<file path="src/rtl/serial_adder_if.sv">
// ---------------------------------------------------------------------------
// serial_adder_if
//   Handshake and data bundle for the bit-serial adder.
//
//   start_in   requester -> adder   start an operation (honoured in IDLE only)
//   a_in       requester -> adder   operand A, WIDTH bits
//   b_in       requester -> adder   operand B, WIDTH bits
//   busy_out   adder -> requester   operation in progress (RUN or DONE)
//   done_out   adder -> requester   one-cycle pulse, result valid
//   sum_out    adder -> requester   result bits [WIDTH-1:0]
//   carry_out  adder -> requester   result bit WIDTH
//
//   master: the requester side; slave: the adder side.
// ---------------------------------------------------------------------------
interface serial_adder_if #(
  parameter int WIDTH = 8
);
  logic             start_in;
  logic [WIDTH-1:0] a_in;
  logic [WIDTH-1:0] b_in;
  logic             busy_out;
  logic             done_out;
  logic [WIDTH-1:0] sum_out;
  logic             carry_out;

  modport master (
    output start_in,
    output a_in,
    output b_in,
    input  busy_out,
    input  done_out,
    input  sum_out,
    input  carry_out
  );

  modport slave (
    input  start_in,
    input  a_in,
    input  b_in,
    output busy_out,
    output done_out,
    output sum_out,
    output carry_out
  );
endinterface

</file>
<file path="src/rtl/serial_adder.sv">
// ---------------------------------------------------------------------------
// half_adder
//   Single-bit half adder.
//   a_in, b_in   addend bits
//   sum_out      a_in ^ b_in
//   carry_out    a_in & b_in
//
// serial_adder
//   Bit-serial unsigned adder: {carry_out, sum_out} = a + b, one bit per
//   clock, LSB first. Two cascaded half adders plus an OR form the full
//   adder for the current bit; a registered carry links successive bits.
//
//   clk_in   clock, rising edge
//   rst_in   synchronous active-high reset
//   bus      serial_adder_if.slave (start/operands in, busy/done/result out)
//
//   Timeline for a start accepted at edge E0: RUN in cycles 1..WIDTH,
//   DONE (done_out pulse) in cycle WIDTH+1, back in IDLE from WIDTH+2.
// ---------------------------------------------------------------------------
module half_adder (
  input  logic a_in,
  input  logic b_in,
  output logic sum_out,
  output logic carry_out
);
  assign sum_out   = a_in ^ b_in;
  assign carry_out = a_in & b_in;
endmodule

module serial_adder #(
  parameter int WIDTH = 8
) (
  input  logic         clk_in,
  input  logic         rst_in,
  serial_adder_if.slave bus
);
  // Counter needs at least one bit so WIDTH=1 still elaborates cleanly.
  localparam int            CW       = (WIDTH > 1) ? $clog2(WIDTH) : 1;
  localparam logic [CW-1:0] LAST_BIT = CW'(WIDTH - 1);

  typedef enum logic [1:0] {
    IDLE = 2'd0,
    RUN  = 2'd1,
    DONE = 2'd2
  } state_t;

  state_t           state_reg;
  state_t           state_next;
  logic [WIDTH-1:0] a_reg;
  logic [WIDTH-1:0] b_reg;
  logic [WIDTH-1:0] res_reg;
  logic [WIDTH-1:0] res_next;
  logic             carry_reg;
  logic [CW-1:0]    cnt_reg;
  logic             busy;
  logic             done;

  logic h1_sum;
  logic h1_carry;
  logic h2_sum;
  logic h2_carry;

  // Full adder for the current bit: operands always sit at bit 0 because
  // the operand registers shift right once per RUN cycle.
  half_adder u_h1 (
    .a_in      (a_reg[0]),
    .b_in      (b_reg[0]),
    .sum_out   (h1_sum),
    .carry_out (h1_carry)
  );

  half_adder u_h2 (
    .a_in      (h1_sum),
    .b_in      (carry_reg),
    .sum_out   (h2_sum),
    .carry_out (h2_carry)
  );

  // Result enters at the MSB and shifts right, so after WIDTH shifts the
  // first (LSB) result bit lands at position 0.
  for (genvar gi = 0; gi < WIDTH; gi++) begin : g_res
    if (gi == WIDTH - 1) begin : g_msb
      assign res_next[gi] = h2_sum;
    end else begin : g_shift
      assign res_next[gi] = res_reg[gi+1];
    end
  end

  // State register
  always_ff @(posedge clk_in) begin
    if (rst_in) begin
      state_reg <= IDLE;
    end else begin
      state_reg <= state_next;
    end
  end

  // Next-state logic
  always_comb begin
    state_next = state_reg;
    case (state_reg)
      IDLE:    if (bus.start_in) state_next = RUN;
      RUN:     if (cnt_reg == LAST_BIT) state_next = DONE;
      DONE:    state_next = IDLE;
      default: state_next = IDLE;
    endcase
  end

  // Output decode: purely from the state register, so busy/done have no
  // combinational path from any input.
  always_comb begin
    busy = 1'b0;
    done = 1'b0;
    case (state_reg)
      RUN:  busy = 1'b1;
      DONE: begin
        busy = 1'b1;
        done = 1'b1;
      end
      default: ;
    endcase
  end

  // Datapath: operands, result, carry and bit counter
  always_ff @(posedge clk_in) begin
    if (rst_in) begin
      a_reg     <= '0;
      b_reg     <= '0;
      res_reg   <= '0;
      carry_reg <= 1'b0;
      cnt_reg   <= '0;
    end else begin
      case (state_reg)
        IDLE: begin
          if (bus.start_in) begin
            a_reg     <= bus.a_in;
            b_reg     <= bus.b_in;
            res_reg   <= '0;
            carry_reg <= 1'b0;
            cnt_reg   <= '0;
          end
        end
        RUN: begin
          a_reg     <= a_reg >> 1;
          b_reg     <= b_reg >> 1;
          res_reg   <= res_next;
          carry_reg <= h1_carry | h2_carry;
          cnt_reg   <= cnt_reg + 1'b1;
        end
        default: ;
      endcase
    end
  end

  assign bus.busy_out  = busy;
  assign bus.done_out  = done;
  assign bus.sum_out   = res_reg;
  assign bus.carry_out = carry_reg;
endmodule

</file>
<file path="src/flat_wrapper.sv">
// flat-port wrapper written by rule: the top's interface ports become plain ports
module serial_adder_flat 
#(
  parameter int WIDTH = 8
)
  (clk_in, rst_in, bus_start_in, bus_a_in, bus_b_in, bus_busy_out, bus_done_out, bus_sum_out, bus_carry_out);
  serial_adder_if #(.WIDTH(WIDTH)) bus_i ();
  input  logic clk_in;
  input  logic rst_in;
  input wire logic [$bits(bus_i.start_in)-1:0] bus_start_in;
  input wire logic [$bits(bus_i.a_in)-1:0] bus_a_in;
  input wire logic [$bits(bus_i.b_in)-1:0] bus_b_in;
  output wire logic [$bits(bus_i.busy_out)-1:0] bus_busy_out;
  output wire logic [$bits(bus_i.done_out)-1:0] bus_done_out;
  output wire logic [$bits(bus_i.sum_out)-1:0] bus_sum_out;
  output wire logic [$bits(bus_i.carry_out)-1:0] bus_carry_out;
  assign bus_i.start_in = bus_start_in;
  assign bus_i.a_in = bus_a_in;
  assign bus_i.b_in = bus_b_in;
  assign bus_busy_out = bus_i.busy_out;
  assign bus_done_out = bus_i.done_out;
  assign bus_sum_out = bus_i.sum_out;
  assign bus_carry_out = bus_i.carry_out;
  serial_adder #(.WIDTH(WIDTH)) u_core (.clk_in(clk_in), .rst_in(rst_in), .bus(bus_i));
endmodule
</file>
<file path="config.mk">
export PLATFORM = asap7
export DESIGN_NAME = serial_adder_flat
export DESIGN_NICKNAME = d
export VERILOG_FILES = /design/src/rtl/serial_adder_if.sv /design/src/rtl/serial_adder.sv /design/src/flat_wrapper.sv
export SDC_FILE = /design/constraint.sdc
export NUM_CORES = 1
export LEC_CHECK = 0
export BUFFER_PORTS_ARGS = -buffer_cell BUFx2_ASAP7_75t_R
export CORE_MARGIN = 0.75
export CORE_UTILIZATION = 45
export CORNER = WC
export DETAILED_ROUTE_END_ITERATION = 10
export PLACE_DENSITY_LB_ADDON = 0.12
export SLEW_MARGIN = 20
export SYNTH_ARGS = -nofsm -noshare
export SYNTH_HDL_FRONTEND = slang
export SYNTH_SLANG_ARGS = --single-unit
</file>
<file path="constraint.sdc">
# times in ps, capacitances in fF
create_clock -name clk_in -period 527 [get_ports clk_in]
set_input_delay 26.35 -clock clk_in [delete_from_list [all_inputs] [get_ports clk_in]]
set_output_delay 26.35 -clock clk_in [all_outputs]
set_load 2 [all_outputs]
</file>
======== Word level (Yosys, flattened, before mapping) ========
Cells that the tools add are included.
word-level totals
  register bits after elaboration ......... 30
  bits of input ports ..................... 19
  output and inout bits ................... 11
cells by class
  $add $sub $neg .......................... 1
  equality and inequality tests ........... 5
  mux-type cells .......................... 15
  bitwise gates (word level) .............. 5
  reductions and logical operators ........ 5
operators by type and width
  kind                                                                    count
  8-bit one-hot mux with 2 select lines                                   3
  8-bit two-way mux                                                       3
  3-bit one-hot mux with 2 select lines                                   1
  2-bit two-way mux                                                       2
  2-bit one-hot mux with 2 select lines                                   1
  2-bit AND reduction                                                     2
  3-bit by 1-bit adder with 3-bit output (second input constant)          1
  3-bit equality test (second input constant)                             1
  1-bit two-way mux                                                       3
  3-bit two-way mux                                                       1
  1-bit bitwise AND                                                       2
  2-bit by 1-bit equality test with 1-bit output (second input constant)  1
  2-bit equality test (second input constant)                             1
  2-bit logical NOT                                                       1
  2-bit by 1-bit != test with 1-bit output (second input constant)        1
  2-bit != test (second input constant)                                   1
  1-bit one-hot mux with 2 select lines                                   1
  2-bit nonzero test                                                      1
  2-bit OR reduction                                                      1
  1-bit XOR                                                               2
  1-bit OR                                                                1

======== Logic depth before layout (Yosys ltp) ========
Gate-level depths: netlist of the first run.
  depth in word-level cells ............... 4
  depth in mapped cells ................... 6
  gate-level depth less buffers ........... 4

======== Cells and area by module ========
Synthesis of the first run repeated with hierarchy kept, for this count alone.
second synthesis, totals
  cells, all modules ...................... 143
  area, all modules ....................... 21.578 um^2
by module, submodules not included
  module        times used  cells each  area each (um^2)
  serial_adder  1           139         21.054
  half_adder    2           2           0.262

======== Worst setup path before layout of the first run ========
Ideal clock, no wire load.
  kind .................................... register -> register
  from .................................... reg u_core.state_reg[0]
  to ...................................... reg u_core.cnt_reg[1]
  arrival time ............................ 283.7 ps
  data required time ...................... 497.0 ps
  path slack .............................. 213.2 ps
  stages on the path, launching flop included .. 7
  path buffers ............................ 2
  path through ............................ DFFHQNx1 > BUFx12f > INVx5 > OA21x2 > BUFx4f > OA211x2 > NOR2x1
on the way
  cells in the longest elaborated chain, start to end .. 3
RTL lines
  what                                                                                 RTL line             text
  from (decl)                                                                          serial_adder.sv:47   state_t state_reg;
  from (signal assigned)                                                               serial_adder.sv:94   state_reg <= state_next;
  2-bit by 1-bit equality test with 1-bit output or 2-bit logical NOT (tied branches)  serial_adder.sv:133  case (state_reg)
  2-bit nonzero test (no source line) or 2-bit != test (tied branches)                 n/a
  2-bit AND reduction (no source line)                                                 n/a
  to (signal assigned)                                                                 serial_adder.sv:148  cnt_reg <= cnt_reg + 1'b1;
  to (decl)                                                                            serial_adder.sv:54   logic [CW-1:0] cnt_reg;
Parallel ways exist; a longest one is shown, timed or not.
A chain may end at the register's enable or synchronous reset.

======== Final worst setup path of the first run ========
  from .................................... reg u_core.state_reg[0]
  to ...................................... reg u_core.carry_reg, in the netlist u_core.bus.carry_out
on the way
  cells in the longest elaborated chain, start to end .. 3
RTL lines
  what                                                                                 RTL line             text
  2-bit by 1-bit equality test with 1-bit output or 2-bit logical NOT (tied branches)  serial_adder.sv:133
  2-bit nonzero test (no source line) or 2-bit != test (tied branches)                 n/a
  2-bit AND reduction (no source line)                                                 n/a
  to (signal assigned)                                                                 serial_adder.sv:147  carry_reg <= h1_carry | h2_carry;
  to (decl)                                                                            serial_adder.sv:53   logic carry_reg;
Parallel ways exist; a longest one is shown, timed or not.

==> flow_metrics.env, run 1 <==
export IMPL_critPathMaxStageDelay_ps=138
export IMPL_place_gp_congestion=0.5036
export IMPL_portBuffers=29
export IMPL_drtPass1Iterations=2
export IMPL_syn_num_nets=159
export IMPL_leakage_nw=269.3
export IMPL_hold_viol_final=0
export IMPL_setup_violations_final=0
export IMPL_ant_nets=0
export IMPL_synthesis_area_sq_um=20.78
export IMPL_clk_latency_ps=76
export IMPL_initial_core_util=0.4750
export IMPL_fill_cells=237
export IMPL_antennaDiodeCount=0
export IMPL_crit_chain="INVx5 -> OAI21x1 -> NAND2x2 -> OAI22x1"
export IMPL_worst_setup_path_end_kind="flip-flop"
export IMPL_postCtsSetupRepairBufs=0
export IMPL_rows=24
export IMPL_cpLargestDelayFamily="flip-flops"
export IMPL_status="complete, no violations"
export IMPL_io_pin_count=30
export IMPL_synth_ff_type="DFFHQNx1"
export IMPL_die_y_microns=8.294
export IMPL_synth_top_area_share=0.4211
export IMPL_ys_ff_latch=30
export IMPL_routed_via_density=5.929
export IMPL_layout_drive_gt1_share=0.4607
export IMPL_area_growth_pct=19.79
export IMPL_clk_path_buf_depth=2
export IMPL_grt_overflow_total=0
export IMPL_fp_dieW_microns=8.294
export IMPL_fin_crit_sh=0.7722
export IMPL_cts_sinks=30
export IMPL_fin_crit_ps=407.0
export IMPL_ir_drop_uv=907.4
export IMPL_cts_made_buffers=5
export IMPL_synth_area_top_cells="DFFHQNx1, AOI221x1, OA21x2"
export IMPL_m4WireLength_microns=25
export IMPL_avgSynthCellArea_sq_um=0.1495
export IMPL_nets=197
export IMPL_cts_resized=0
export IMPL_hpwlAfterDp_microns=228.4
export IMPL_cpMaxStageDelayCell="DFFHQNx1"
export IMPL_synth_most_common_cell="DFFHQNx1"
export IMPL_clkTransAtPathRegs_ps=48
export IMPL_grt_usage=0.06530
export IMPL_cap_viol_max_count=0
export IMPL_yosysWarnings=1
export IMPL_arrival_ps=456
export IMPL_synthArstFlopShare=0
export IMPL_setup_tns_ps=0
export IMPL_wl_m2_microns=126
export IMPL_cts_root_buf="BUFx2"
export IMPL_hold_class="input port to flip-flop"
export IMPL_grt_max_degree=29
export IMPL_synth_seq_area_share=0.4211
export IMPL_rsz0062_at_grt="false"
export IMPL_slew_headroom=0.3703
export IMPL_routed_wirelength_microns=327
export IMPL_synthDistinctLibCells=26
export IMPL_grt_pass1_wl_microns=562
export IMPL_cts_tree="built"
export IMPL_path_max_fanout=12
export IMPL_wl_per_cell_microns=1.447
export IMPL_hold_ws_ps=6.687
export IMPL_crit_type="flip-flop to flip-flop"
export IMPL_drc=0
export IMPL_grt_pass1_vias=1363
export IMPL_post_synth_inst_count=139
export IMPL_fmax_mhz=2457
export IMPL_dieArea_sq_um=68.79
export IMPL_synth_common_cells="DFFHQNx1, INVx1, OA21x2"
export IMPL_drt_initial_drc_count=14
export IMPL_critPathBufInv=1
export IMPL_place_inst=205
export IMPL_fin_skew_ps=7.695
export IMPL_cp_required_ps=576
export IMPL_vias=1340
export IMPL_core_region_area_sq_um=43.74
export IMPL_maxSlewViolCount=0
export IMPL_p_per_area_nw_per_um2=4651
export IMPL_htreeDepth=2
export IMPL_crit_path_start_kind="flip-flop"
export IMPL_layoutNonFillerInstCount=226
export IMPL_wl_m3_microns=162
export IMPL_tightest_slew_ps=201.5
export IMPL_synth_top_area_cell="DFFHQNx1"
[tightest hold or removal path, stage by stage]
cell	delay (ps)
BUFx2	23
AND4x2	26
OA21x2	35
[metrics by stage]
stage / util / cell area, sq um / power [W] / worst slack, ps
6_report: 0.5690 / 24.89 / 0.0001158 / 120.0
5_1_grt: 0.5690 / 24.89 / 0.0001193 / 103.7
4_1_cts: 0.5690 / 24.89 / 0.0001165 / 120.4
3_5_place_dp: 0.5280 / 23.09 / 0.00007725 / 134.0
3_3_place_gp: 0.5280 / 23.09 / 0.00007710 / 144.7
2_1_floorplan: - / 20.78 / 0.00007528 / 213.2
[where the power goes]
part           internal [W]  switching (W)  total [W]
logic            0.00000861     0.00000889  0.0000177
registers         0.0000562     0.00000232  0.0000586
clock network     0.0000206      0.0000188  0.0000395
[layout by cell type (no fill, tap or decap), drive strengths merged, types with 3 or more instances in the layout]
cell	Yosys	final
BUF	12	50
OA211	4	4
DFFHQN	30	30
INV	17	18
NAND2	16	16
OR3	4	4
OA21	15	15
AND2	3	3
AO21	3	3
OAI22	10	10
AOI221	13	13
[cell type report]
type | instances | area, sq um | share of cell area
Clock buffer | 7 | 0.7727 | 0.03105
Clock inverter | 1 | 0.07290 | 0.002929
Inverter | 17 | 0.8019 | 0.03222
Multi-Input combinational cell | 80 | 9.958 | 0.4001
Sequential cell | 30 | 8.748 | 0.3515
Tap cell | 48 | 1.400 | 0.05624
Timing Repair Buffer | 43 | 3.135 | 0.1260
[timing repair]
action	in CTS	in global routing
hold endpoints to repair	13	0
setup endpoints to repair	0	0
hold buffers	13	0
[per-layer routing]
layer	global-route usage	share of wire	vias to the layer above
M7	0	0	-
M6	0	0	0
M5	0.02697	0.040	0
M4	0.03234	0.076	19
M3	0.1262	0.50	51
M2	0.1340	0.39	711
M1	-	-	559
[logic make-up after synthesis]
family	after synthesis	share of synthesized area
compound gates	47	0.3179
xor+xnor	2	0.01544
fa+ha+maj	1	0.009825
buf+inv	29	0.09965
flops	30	0.4211
simple gates	30	0.1361
[path summary, 6_finish.rpt]
| check | start | endpoint | slack (ps) | cells past startpoint |
|---|---|---|---|---|
| worst max register to register | u_core.state_reg[0]$_SDFFE_PP0P_ | u_core.bus.carry_out$_SDFFE_PP0P_ | 120 | 4 |
| worst min-delay path | bus_a_in[7] | u_core.a_reg[7]$_SDFFE_PP0P_ | 7 | 3 |
| worst max-delay path | u_core.state_reg[0]$_SDFFE_PP0P_ | u_core.bus.carry_out$_SDFFE_PP0P_ | 120 | 4 |
| worst min register to register | u_core.bus.sum_out[4]$_SDFFE_PP0P_ | u_core.bus.sum_out[3]$_SDFFE_PP0P_ | 79 | 1 |
(Power assumes the default switching activity.)
==> run 2: changes to the inputs <==
Clock period 527 ps to 405 ps, I/O delays scaled along.
==> run 2 against run 1 <==
Net effect: power grew 16%; final cell count rose by 0.88%; critical path depth unchanged; flip-flop and latch count is the same; sequential share of layout area increased by 0.062 points; hold slack worse by 1.9 ps; clock power fell by 12%; count of clock-buffer cells in the layout did not move; first-iteration DRC count grew 110%; critical path type unchanged.
==> flow_metrics.env, run 2 (synthesis results as in run 1) <==
export IMPL_place_gp_congestion=0.5031
export IMPL_fmax_mhz=2761
export IMPL_io_pin_count=30
export IMPL_fp_dieW_microns=8.294
export IMPL_drt_initial_drc_count=29
export IMPL_fin_crit_ps=362.1
export IMPL_setup_violations_final=0
export IMPL_area_growth_pct=19.58
export IMPL_status="complete, no violations"
export IMPL_layout_common_cells="BUFx2, DFFHQNx1, INVx1"
export IMPL_antennaDiodeCount=0
export IMPL_tightest_slew_ps=159.8
export IMPL_routed_via_density=6.083
export IMPL_hold_buffers=13
export IMPL_cpLargestDelayFamily="flip-flops"
export IMPL_layout_drive_gt1_share=0.4667
export IMPL_grt_pass1_vias=1353
export IMPL_clkTransAtPathRegs_ps=41
export IMPL_grt_usage=0.06256
export IMPL_dieArea_sq_um=68.79
export IMPL_core_region_area_sq_um=43.74
export IMPL_postLayoutCoreUtil=0.5680
export IMPL_clk_path_buf_depth=2
export IMPL_drc=0
export IMPL_crit_chain="NAND2x2 -> BUFx6f -> NAND2x1 -> AOI221x1"
export IMPL_hpwlAfterDp_microns=238.4
export IMPL_postCtsSetupRepairBufs=0
export IMPL_rows=24
export IMPL_wl_per_cell_microns=1.430
export IMPL_cts_resized=0
export IMPL_grt_max_degree=17
export IMPL_ant_nets=0
export IMPL_slew_headroom=0.5006
export IMPL_vias=1387
export IMPL_die_y_microns=8.294
export IMPL_nets=200
export IMPL_setup_tns_ps=0
export IMPL_portBuffers=29
export IMPL_cp_required_ps=452
export IMPL_grt_overflow_total=0
export IMPL_cpMaxStageDelayCell="DFFHQNx1"
export IMPL_arrival_ps=409
export IMPL_leakage_nw=266.6
export IMPL_hold_viol_final=0
export IMPL_path_max_fanout=15
export IMPL_htreeDepth=2
export IMPL_clk_latency_ps=72
export IMPL_grt_pass1_wl_microns=545
export IMPL_initial_core_util=0.4750
export IMPL_maxSlewViolCount=0
export IMPL_critPathMaxStageDelay_ps=137
export IMPL_rrSetupSlack_ps=43
export IMPL_critPathBufInv=1
export IMPL_cts_made_buffers=5
export IMPL_crit_path_start_kind="flip-flop"
export IMPL_routed_wirelength_microns=326
export IMPL_rsz0062_at_grt="false"
export IMPL_drtPass1Iterations=2
export IMPL_cts_sinks=30
export IMPL_fin_crit_sh=0.8941
export IMPL_cts_tree="built"
export IMPL_worst_setup_path_end_kind="flip-flop"
export IMPL_crit_type="flip-flop to flip-flop"
export IMPL_p_per_area_nw_per_um2=5422
export IMPL_ir_drop_uv=1049
export IMPL_cts_root_buf="BUFx2"
export IMPL_final_common_cell="BUFx2"
export IMPL_cap_viol_max_count=0
export IMPL_fin_skew_ps=5.402
export IMPL_hold_class="input port to flip-flop"
-- run 2: power breakdown --
| part | leakage (nW) | switching, W | internal, W |
|---|---|---|---|
| registers | 81.1 | 0.00000278 | 0.0000733 |
| clock network | 6.60 | 0.0000212 | 0.0000136 |
| logic | 179 | 0.0000120 | 0.0000117 |
| total | 267 | 0.0000360 | 0.0000985 |
-- run 2: worst register-to-register path, stage by stage (launching register included) --
cell	delay, ps
DFFHQNx1	137
NAND2x2	89
BUFx6f	64
NAND2x1	22
AOI221x1	25
-- run 2: metal layers --
metal,up-vias,GRT usage,wire length (microns),share of wire
M1,564,-,-,-
M2,725,0.1281,124,0.38
M3,78,0.1233,161,0.49
M4,20,0.02990,26,0.080
M5,0,0.02376,13,0.040
M6,0,0,0,0
M7,-,0,0,0
-- run 2: worst paths after layout --
path / start / end / depth (start not counted)
hold / removal: rst_in / u_core.cnt_reg[1]$_SDFFE_PP0P_ / 2
hold reg to reg: u_core.bus.sum_out[0]$_SDFFE_PP0P_ / u_core.bus.sum_out[0]$_SDFFE_PP0P_ / 1
setup / recovery: u_core.state_reg[1]$_SDFFE_PP0P_ / u_core.a_reg[1]$_SDFFE_PP0P_ / 4
setup reg to reg: u_core.state_reg[1]$_SDFFE_PP0P_ / u_core.a_reg[1]$_SDFFE_PP0P_ / 4
-- run 2: layout make-up --
type,instances,area [sq um]
inverter,17,0.8019
clock buffer,7,0.5103
timing repair buffer,46,3.426
fill,215,18.90
sequential,30,8.748
multi-input combinational,80,9.958
tap,48,1.400
-- run 2: metrics by stage --
stage          cells  setup slack (ps)  hold WS [ps]    power, W  cell area, sq um
2_1_floorplan    139             91.24         40.08  0.00009788             20.78
3_3_place_gp     208             59.46         69.09   0.0001008             23.39
3_5_place_dp     208             53.07         70.08   0.0001011             23.39
4_1_cts          228             46.47         4.553   0.0001356             24.84
5_1_grt          228             33.19         2.450   0.0001391             24.84
6_report         228             42.87         4.770   0.0001347             24.84
==> run 3: changes to the inputs <==
Settings changed: MAX_ROUTING_LAYER from default to M5.
==> run 3 against run 2 <==
Net effect: first-iteration DRC count down 69%; non-clock buffer count unchanged; count of clock-buffer cells in the layout up 1; hold slack worse by 0.98 ps; die area unchanged; fmax down 0.45%; clock power up 33%; clock skew up 1.9 ps; flip-flop and latch count unchanged; routed wire length up 0.31%; critical path depth unchanged; setup slack worse by 1.6 ps; largest cell class unchanged.
==> flow_metrics.env, run 3 (synthesis results as in run 1) <==
export IMPL_wl_per_cell_microns=1.428
export IMPL_ir_drop_uv=1577
export IMPL_initial_core_util=0.4750
export IMPL_fin_skew_ps=7.324
export IMPL_status="complete, no violations"
export IMPL_fin_ws_ps=41.24
export IMPL_cpMaxStageDelayCell="DFFHQNx1"
export IMPL_die_y_microns=8.294
export IMPL_ant_nets=0
export IMPL_crit_type="flip-flop to flip-flop"
export IMPL_slew_headroom=0.4893
export IMPL_arrival_ps=412
export IMPL_layout_drive_gt1_share=0.4696
export IMPL_rrSetupSlack_ps=41
export IMPL_clk_path_buf_depth=2
export IMPL_drtPass1Iterations=3
export IMPL_nets=200
export IMPL_post_place_ws_ps=52.06
export IMPL_total_power_w=0.0001462
export IMPL_path_max_fanout=15
export IMPL_routed_via_density=5.987
export IMPL_grt_pass1_wl_microns=558
export IMPL_p_per_area_nw_per_um2=5826
export IMPL_portBuffers=29
export IMPL_clk_latency_ps=74
export IMPL_grt_max_degree=17
export IMPL_grt_pass1_vias=1311
export IMPL_leakage_nw=271.8
export IMPL_io_pin_count=30
export IMPL_finalInstanceArea_sq_um=25.09
export IMPL_setup_tns_ps=0
export IMPL_antennaDiodeCount=0
export IMPL_fin_crit_ps=363.8
export IMPL_area_growth_pct=20.77
export IMPL_cts_tree="built"
export IMPL_final_common_cell="BUFx2"
export IMPL_cts_sinks=30
export IMPL_routed_wirelength_microns=327
export IMPL_grt_overflow_total=0
export IMPL_fill_cells=227
export IMPL_fmax_mhz=2749
export IMPL_crit_path_start_kind="flip-flop"
export IMPL_htreeDepth=2
export IMPL_maxSlewViolCount=0
export IMPL_clkTransAtPathRegs_ps=45
export IMPL_hold_buffers=13
export IMPL_layout_common_cells="BUFx2, DFFHQNx1, INVx1"
export IMPL_drc=0
export IMPL_cpLargestDelayFamily="flip-flops"
export IMPL_fin_crit_sh=0.8982
export IMPL_fp_dieW_microns=8.294
export IMPL_worst_setup_path_end_kind="flip-flop"
export IMPL_cts_resized=0
export IMPL_hold_class="input port to flip-flop"
export IMPL_place_area_sq_um=23.39
export IMPL_rsz0062_at_grt="false"
export IMPL_tightest_slew_ps=163.4
export IMPL_hold_viol_final=0
export IMPL_setup_violations_final=0
export IMPL_vias=1371
export IMPL_hpwlAfterDp_microns=236.1
export IMPL_grt_usage=0.08270
export IMPL_core_region_area_sq_um=43.74
export IMPL_rows=24
export IMPL_place_gp_congestion=0.5595
export IMPL_cap_viol_max_count=0
export IMPL_cts_made_buffers=5
export IMPL_drt_initial_drc_count=9
export IMPL_crit_chain="NAND2x2 -> BUFx6f -> OA21x2 -> AOI221x1"
export IMPL_dieArea_sq_um=68.79
export IMPL_postCtsSetupRepairBufs=0
export IMPL_critPathMaxStageDelay_ps=144
export IMPL_cp_required_ps=453
export IMPL_cts_root_buf="BUFx2"
export IMPL_critPathBufInv=1
## run 3: cell type report
type,instances,area (sq um),share of cell area
Multi-Input combinational cell,80,9.958,0.3969
Sequential cell,30,8.748,0.3486
Timing Repair Buffer,46,3.426,0.1365
Tap cell,48,1.400,0.05578
Inverter,17,0.8019,0.03196
Clock buffer,8,0.7582,0.03021
## run 3: path summary, 6_finish.rpt
path                                      startpoint                                  to  cells after the start
hold reg to reg   u_core.bus.sum_out[0]$_SDFFE_PP0P_  u_core.bus.sum_out[0]$_SDFFE_PP0P_                      1
setup reg to reg    u_core.state_reg[1]$_SDFFE_PP0P_        u_core.a_reg[0]$_SDFFE_PP0P_                      4
setup / recovery    u_core.state_reg[1]$_SDFFE_PP0P_        u_core.a_reg[0]$_SDFFE_PP0P_                      4
hold / removal                                rst_in      u_core.cnt_reg[1]$_SDFFE_PP0P_                      2
## run 3: worst register-to-register path, stage delays in order (launching register included)
cell and delay (ps):
DFFHQNx1 144, NAND2x2 66, BUFx6f 59, OA21x2 45
AOI221x1 23
## run 3: layer usage
| layer | global-route usage | wire, microns |
|---|---|---|
| M7 | - | 0 |
| M6 | - | 0 |
| M5 | 0.02376 | 14 |
| M4 | 0.02807 | 22 |
| M3 | 0.1257 | 157 |
| M2 | 0.1326 | 132 |
## run 3: power breakdown
group	internal [W]	total, W	leakage [nW]	switching (W)
sequential	0.0000732	0.0000761	81.1	0.00000280
clock	0.0000232	0.0000463	11.8	0.0000231
combinational	0.0000117	0.0000238	179	0.0000120
## run 3: stage by stage
| stage | std cells | hold slack, ps | util |
|---|---|---|---|
| after floorplan | 139 | 40.08 | - |
| after global placement | 208 | 69.10 | 0.5347 |
| after detailed placement | 208 | 69.98 | 0.5347 |
| after CTS | 229 | 1.924 | 0.5737 |
| after global routing | 229 | 2.543 | 0.5737 |
| final | 229 | 3.787 | 0.5737 |
